### config.mk
export PLATFORM = ihp-sg13g2
export DESIGN_NAME = mult_pipe
export DESIGN_NICKNAME = d
export VERILOG_FILES = /design/src/rtl/mult_pkg.sv /design/src/rtl/mult_subprod.sv /design/src/rtl/mult_pipe.sv
export SDC_FILE = /design/constraint.sdc
export NUM_CORES = 2
export LEC_CHECK = 0
export ABC_AREA = 0
export BUFFER_PORTS_ARGS = -buffer_cell sg13g2_buf_2
export CAP_MARGIN = 25
export CORE_UTILIZATION = 24
export DETAILED_ROUTE_END_ITERATION = 10
export PLACE_DENSITY_LB_ADDON = 0.12
export SETUP_SLACK_MARGIN = 0.3
export SYNTH_ARGS = -nofsm -noshare
export SYNTH_HDL_FRONTEND = slang
export SYNTH_SLANG_ARGS = --single-unit
### constraint.sdc
create_clock -name clk -period 6.5 [get_ports clk]
set_input_delay 0.325 -clock clk [delete_from_list [all_inputs] [get_ports clk]]
set_output_delay 0.325 -clock clk [all_outputs]
set_load 0.01 [all_outputs]
### src/rtl/mult_pkg.sv
// mult_pkg: shared types, default sizes and product negate for the pipelined multiplier
package mult_pkg;
  typedef enum logic [1:0] {ACC_NONE, ACC_MADD, ACC_MSUB, ACC_MTHILO} acc_op_e;
  localparam int WIDTH_DEF = 32;
  localparam int SUB_W_DEF = 8;
  localparam int PROD_MAX = 128;
  function automatic logic [PROD_MAX-1:0] neg_prod(input logic [PROD_MAX-1:0] x);
    return -x;
  endfunction
endpackage

### src/rtl/mult_subprod.sv
// mult_subprod: combinational N*N array of SUB_W x SUB_W slice products, slot i*N+j holds a slice i * b slice j
module mult_subprod import mult_pkg::*; #(
  parameter int WIDTH = WIDTH_DEF,
  parameter int SUB_W = SUB_W_DEF,
  localparam int N = WIDTH / SUB_W,
  localparam int SP = 2 * SUB_W
) (
  input  logic [WIDTH-1:0]    a,
  input  logic [WIDTH-1:0]    b,
  output logic [N*N*SP-1:0]   sub
);
  for (genvar i = 0; i < N; i++) begin : g_row
    for (genvar j = 0; j < N; j++) begin : g_col
      assign sub[(i*N+j)*SP +: SP] = {SUB_W'(0), a[i*SUB_W +: SUB_W]} * {SUB_W'(0), b[j*SUB_W +: SUB_W]};
    end
  end
endmodule

### src/rtl/mult_pipe.sv
// mult_pipe: two-stage valid/ready WIDTH x WIDTH multiplier (signed/unsigned) returning {hi,lo}
// Optional accumulator (MADD/MSUB/MTHILO) enabled by defining MULT_ACC_EN.
module mult_pipe import mult_pkg::*; #(
  parameter int WIDTH = WIDTH_DEF,
  parameter int SUB_W = SUB_W_DEF
) (
  input  logic             clk,
  input  logic             rst,
  input  logic             flush,
  input  logic             in_valid,
  output logic             in_ready,
  input  logic             signed_op,
  input  logic [WIDTH-1:0] a,
  input  logic [WIDTH-1:0] b,
  input  logic [1:0]       acc_op,
  output logic             out_valid,
  input  logic             out_ready,
  output logic [WIDTH-1:0] hi,
  output logic [WIDTH-1:0] lo
);
  localparam int N = WIDTH / SUB_W;
  localparam int PW = 2 * WIDTH;
  localparam int SP = 2 * SUB_W;
  localparam int SW = N * N * SP;
  logic [WIDTH-1:0] mag_a, mag_b;
  logic neg;
  logic [SW-1:0] sub_c, s1_sub;
  logic s1_valid, s1_neg, s2_valid;
  logic s1_adv, s2_adv, in_take, s2_load;
  logic [PW-1:0] sum, prod, result;
  logic [PROD_MAX-1:0] neg_full;
  assign mag_a = (signed_op && a[WIDTH-1]) ? -a : a;
  assign mag_b = (signed_op && b[WIDTH-1]) ? -b : b;
  assign neg = signed_op & (a[WIDTH-1] ^ b[WIDTH-1]);
  assign s2_adv = !s2_valid || out_ready;
  assign s1_adv = !s1_valid || s2_adv;
  assign in_ready = s1_adv;
  assign out_valid = s2_valid;
  assign in_take = s1_adv && in_valid;
  assign s2_load = s2_adv && s1_valid && !flush;
  mult_subprod #(.WIDTH(WIDTH), .SUB_W(SUB_W)) u_subprod (.a(mag_a), .b(mag_b), .sub(sub_c));
  // shift each registered slice product into place and sum in 2*WIDTH bits
  always_comb begin
    sum = '0;
    for (int i = 0; i < N; i++)
      for (int j = 0; j < N; j++)
        sum = sum + (PW'(s1_sub[(i*N+j)*SP +: SP]) << (SUB_W*(i+j)));
  end
  assign neg_full = neg_prod(PROD_MAX'(sum));
  assign prod = s1_neg ? neg_full[PW-1:0] : sum;
`ifdef MULT_ACC_EN
  acc_op_e s1_op;
  logic [PW-1:0] s1_ab, acc, acc_nx;
  // next accumulator value for the op leaving stage 1
  always_comb begin
    acc_nx = s1_op == ACC_MADD ? acc + prod :
             s1_op == ACC_MSUB ? acc - prod :
             s1_op == ACC_MTHILO ? s1_ab : acc;
    result = s1_op == ACC_NONE ? prod : acc_nx;
  end
  // op and raw operands travel with stage 1; acc only moves when an op really loads stage 2
  always_ff @(posedge clk) begin
    if (rst) begin
      s1_op <= ACC_NONE;
      s1_ab <= '0;
      acc <= '0;
    end else begin
      if (in_take) begin
        s1_op <= acc_op_e'(acc_op);
        s1_ab <= {a, b};
      end
      if (s2_load) acc <= acc_nx;
    end
  end
`else
  logic unused_acc_op;
  assign unused_acc_op = ^acc_op;
  assign result = prod;
`endif
  // pipeline valids and data; flush kills valids only, stalled stages hold
  always_ff @(posedge clk) begin
    if (rst) begin
      s1_valid <= 1'b0;
      s2_valid <= 1'b0;
      s1_neg <= 1'b0;
      s1_sub <= '0;
      hi <= '0;
      lo <= '0;
    end else begin
      if (flush) begin
        s1_valid <= 1'b0;
        s2_valid <= 1'b0;
      end else begin
        if (s1_adv) s1_valid <= in_valid;
        if (s2_adv) s2_valid <= s1_valid;
      end
      if (in_take) begin
        s1_neg <= neg;
        s1_sub <= sub_c;
      end
      if (s2_load) {hi, lo} <= result;
    end
  end
endmodule
**After elaboration in Yosys (flattened, before gate mapping)**

Index checks and enable logic that the tools add are counted.
W data, S select, Z words.

- Add/subtract/negate cells: 18
- $mul: 16
- Mux-type cells: 3
- Bitwise gates (word level): 2
- Reductions and logical operators: 11

Operators with widths:

| operator | number |
|---|---|
| $mul A8 B8 Y16 | 16 |
| $add A60 B64 Y64 | 1 |
| $mux W32 | 2 |
| $mux W64 | 1 |
| $neg A32 Y32 | 2 |
| $neg A64 Y64 | 1 |
| $add A59 B56 Y60 | 1 |
| $add A58 B48 Y59 | 1 |
| $add A57 B40 Y58 | 1 |
| $add A52 B56 Y57 | 1 |
| $add A51 B48 Y52 | 1 |
| $add A50 B40 Y51 | 1 |
| $add A49 B32 Y50 | 1 |
| $add A44 B48 Y49 | 1 |
| $add A43 B40 Y44 | 1 |
| $add A42 B32 Y43 | 1 |
| $add A41 B24 Y42 | 1 |
| $add A33 B40 Y41 | 1 |
| $add A25 B32 Y33 | 1 |
| $add A16 B24 Y25 | 1 |
| $logic_and A1 B1 Y1 | 5 |
| $logic_not A1 Y1 | 3 |
| $logic_or A1 B1 Y1 | 2 |
| $reduce_or A2 Y1 | 1 |
| other kinds (2) | 2 |

- Flip-flop bits (word level): 323
- Bits of input ports: 72
- Output and inout bits: 66
- Word-level logic and storage cells: 56

**Depth between registers and ports, before layout**

- Depth after elaboration: 17
- Depth in mapped cells: 38
- Mapped depth without buffers: 24

**Cells and area by module**

From an unflattened synthesis, not the netlist that was laid out.

- Cell total of the unflattened synthesis: 11414
- Area, all modules: 126358.1 um2

By module, submodules not included:

| module | instances | cells each | area an instance (um2) |
|---|---|---|---|
| mult_subprod | 1 | 7492 | 76382.6 |
| mult_pipe | 1 | 3922 | 49975.5 |

**Worst setup path before layout**

OpenSTA, ideal clock, no wires.

- Path kind: input to register
- Start: input a[5]
- End: register s1_sub[206]
- Arrival: 4.269 ns
- Setup slack: 2.115 ns
- Stages on the path: 37
- Path buffers: 13
- Cell sequence: buf_4 nor4_1 buf_4 and4_1 buf_8 nand3_1 buf_4 a221oi_1 buf_4 or3_1 buf_4 a221oi_1 buf_2 nor4_2 xnor2_1 nand3_1 a221oi_1 buf_2 nand2_1 nand2_2 buf_8 a221oi_1 or4_1 buf_4 or2_1 buf_4 a221oi_1 nand4_1 buf_2 a21o_1 a221oi_1 buf_2 o21ai_1 a22oi_1 o21ai_1 a21oi_1 a21o_1

- Longest elaborated chain between the ends: 3

Ends and longest elaborated chain:

| what | line | RTL |
|---|---|---|
| start: declaration | mult_pipe.sv:13 | `input logic [WIDTH-1:0] a,` |
| $neg A32 Y32 | mult_pipe.sv:32 | `assign mag_a = (signed_op && a[WIDTH-1]) ? -a : a;` |
| $mux W32 | mult_pipe.sv:32 |  |
| $mul A8 B8 Y16 | mult_subprod.sv:14 | `assign sub[(i*N+j)*SP +: SP] = {SUB_W'(0), a[i*SUB_W +: SUB_W]} * {SUB_W'(0), b[j*SUB_W +: SUB_W]};` |
| end signal: assignment | mult_pipe.sv:99 | `s1_sub <= sub_c;` |
| end: declaration | mult_pipe.sv:27 | `logic [SW-1:0] sub_c, s1_sub;` |

No other way between the ends.
A chain may end at the register's enable or synchronous reset.

**Worst setup path in the final report**

- Start: input b[2]
- End: register s1_sub[61]

- Longest elaborated chain between the ends: 3

Ends and longest elaborated chain:

| what | line | RTL |
|---|---|---|
| start: declaration | mult_pipe.sv:14 | `input logic [WIDTH-1:0] b,` |
| $neg A32 Y32 | mult_pipe.sv:33 | `assign mag_b = (signed_op && b[WIDTH-1]) ? -b : b;` |
| $mux W32 | mult_pipe.sv:33 |  |
| $mul A8 B8 Y16 | mult_subprod.sv:14 |  |

No other way between the ends.

==> metrics.md <==
| Metric | Value |
|---|---|
| Status | finished, final reports clean |
| Setup crit end kind | flip-flop |
| Critical path required time | 6.68 ns |
| First-pass GRT wire length | 663 mm |
| Gate Count Post-Synth | 12,400 |
| Mean Syn Cell Area | 10.7 um^2 |
| Initial Utilization | 24.1% |
| Share of layout cells above drive strength 1 | 2.79% |
| Slew HR | 57.6% |
| Area of the multi-input gates | 101,000 um^2 |
| Initial DRT Pass Iterations | 5 |
| CTS tree | built |
| Per-cell routed wire length | 39.3 um |
| Worst-Skew Late Latency | 0.32 ns |
| Reg-to-reg setup timing slack | 0.88 ns |
| Maximum clock path buffer count | 3 |
| 1st-iter DRT viols | 5,657 |
| P_leak | 26,400 nW |
| CTS Buf Count | 50 |
| CP Launch Type | input pin |
| Crit Path Max Fanout | 8 |
| Hold path depth | 2 |
| Final hold violations | 0 |
| Predominant post-synthesis flop cell | dfrbpq_1 |
| F_max | 173 MHz |
| Die width | ~780 um |
| Sw Ratio | 52.1% |
| Worst path arrival time | 5.97 ns |
| Vias/cell | 6.64 |
| Core area | 551,000 um^2 |
| Die Area | 607,000 um^2 |
| Num ports | 138 |
| Setup CP Type | in -> reg |
| CTS Sinks | 323 |
| Reg2Reg Depth | 24 |
| VDD IR max | 7.76 mV |
| Vias in the first global route | approximately 80,000 |
| Fin util | 24.0% |
| Max H-tree Level | 3 |
| Count leader, synth | nor2_1 |
| P_int | 10.6 mW |
| Clock power frac | 9.1% |
| Antenna viol nets, final | 0 |
| Tap cell count | 0 |
| DR vias | 81,200 |
| Combinational Power Share | between 70% and 80% |
| Period utilization | 89.0% |
| Register area share after synthesis | a little under an eighth |
| Yosys top cell area share | 16.6% |
| Root buf cell | buf_16 |
| Top cells by area, synth | xnor2_1 (17%), dfrbpq_1 (12%), nor2_1 (10%) |
| Max-fanout violation count | 0 |
| Die H | between 700 and 800 um |
| Final slew viol count | 0 |
| DP HPWL | between 400 and 500 mm |
| Pwr Density | 169 nW/um^2 |
| Reg power frac | roughly 16% |
| Tmin final | 5.78 ns |
| Final setup fails | 0 |
| Sequential cell area | 15,800 um^2 |
| RSZ-0062 raised after global routing | no |
| Largest net degree at the start of global routing | 9 |
| Synth Warn # | 1 |
| Commonest cells post-synth | nor2_1 (1,846), xnor2_1 (1,516), nand2_1 (1,441), buf_1 (1,198), a21oi_1 (1,084) |
| Placement Rows | 196 |
| Hold Path Class | in -> reg |
| Max-Cap Viols | 0 |
| Clk_skew | between 0.009 and 0.01 ns |
| Layout net count | roughly 12,000 |
| Fill cells | 39,900 |
| Final WL | 480 mm |
| Synth Register Bits | roughly 320 |
| Worst Max-Slew Pin Slew | 1.06 ns |
| Worst-path clk slew | 0.03 ns |
| All-layer global routing usage | 9.82% |
| Sw power | 11.6 mW |
| Setup TNS | 0 ns |
| Cell accounting for the most synthesized area | xnor2_1 |
| P&R area growth vs syn | -0.583% |
| GPL Wtd Cong | 0.524 |
| Port-buffer cells | 135 |
| Synth cell types | 37 |
| DRC Markers | 0 |
| Overflow after GRT | 0 |
| Antenna violations before repair | 17 |
| Post-Synthesis Cell Area | between 100,000 and 150,000 um^2 |
[power groups by stage]
| stage | combinational (mW) | clock [mW] | sequential, mW |
|---|---|---|---|
| CTS | 16.8 | 2.05 | 3.59 |
| global placement | 16.6 | 0 | 3.60 |
| floorplan | 13.1 | 0 | 3.37 |
| finish | 16.7 | 2.02 | 3.57 |
| global route | 18.7 | 2.14 | 3.63 |
| detailed placement | 16.8 | 0 | 3.61 |
[routing by layer]
layer   GRT usage, %  vias up  wire length [um]
Metal1             -    40300                 -
Metal2          20.5    38100            210000
Metal3          18.1     2723            243000
Metal4         0.633       85             24800
Metal5         0.141        -              2570
[final timing paths]
| check | from | end |
|---|---|---|
| max | b[2] | s1_sub[61]$_SDFFE_PP0P_ |
| min | flush | s1_valid$_SDFFE_PP0P_ |
| max reg2reg | s1_sub[75]$_SDFFE_PP0P_ | hi[31]$_SDFFE_PP0P_ |
| min reg2reg | hi[17]$_SDFFE_PP0P_ | hi[17]$_SDFFE_PP0P_ |
[final cells by class]
type                       instances  share of cell area [%]
timing repair buffer            1107                    6.53
clock buffer                      58                    1.98
antenna                            6                  0.0247
sequential                       323                    12.0
inverter                         296                    1.22
tie                              323                    1.78
multi-input combinational      10100                    76.5
clock inverter                     1                 0.00550
[per-stage QoR]
step	power [mW]	setup WS [ns]	std cells	hold WS [ns]	cell area (um^2)
after CTS	22.5	0.600	12200	0.0323	132000
after global routing	24.5	0.302	12200	0.0186	132000
after detailed placement	20.4	0.416	12200	0.288	129000
after floorplan	16.5	2.11	12800	0.284	135000
after global placement	20.2	0.469	12200	0.286	129000
final	22.3	0.716	12200	0.155	132000
[timing repair]
action | in CTS | in global routing
hold buffers | 0 | 0
setup buffers | 0 | 7
endpoints found under the setup margin | 0 | 2
gates resized for setup | 0 | 0
endpoints found under the hold margin | 0 | 0
[critical path: stages]
cell and delay, ns:
buf_2 0.11, or4_1 0.36, nor3_1 0.52, buf_4 0.29
nand3_1 0.12, a221oi_1 0.50, buf_1 0.21, nor3_1 0.05
a221oi_1 0.52, or3_1 0.20, a21oi_1 0.04, nor4_1 0.19
xnor2_1 0.19, a221oi_1 0.34, o21ai_1 0.17, a221oi_1 0.22
nor3_1 0.13, o21ai_1 0.10, nand2_1 0.07, a221oi_1 0.34
nor2_1 0.14, nor2_1 0.11, a21o_1 0.09, a221oi_1 0.09
xnor2_1 0.12, buf_1 0.22, nor2_1 0.10, nor3_1 0.09
[placed cells by master, fill, tap and decap left out, types with 15 or more instances in the layout]
master and n:
o21ai_1 1064, or4_1 25, nor3_1 366, or3_1 65, xnor2_1 1516, nand4_1 142
a221oi_1 194, nor2_1 1846, and2_1 209, nand3b_1 49, dfrbpq_1 323, or2_1 146
buf_4 15, buf_1 855, nand2_1 1441, and3_1 62, tiehi 323, xor2_1 404
buf_16 57, nand2b_1 223, nor2b_1 168, a21o_1 262, and4_1 41, nand3_1 338
a22oi_1 256, buf_2 234, a21oi_1 1084, mux2_1 66, nor4_1 116, inv_1 295
[state kept, by name (all words and copies together), names as in the netlist]
signal	flops
s1_neg	1
out_valid	1
lo	32
s1_valid	1
s1_sub	256
hi	32
[cell families (layout without fill, tap and decap cells)]
kind of cell	Yosys count	in the layout	share of synthesized area, %
compound gates	2864	2864	21.4
other cells	1	329	0.00546
simple gates	5262	5262	32.7
xor+xnor	1920	1920	21.0
flops	323	323	11.9
buf+inv	1998	1462	12.0
mux	66	66	0.902
Note: power is estimated with default switching activity, not from simulation.
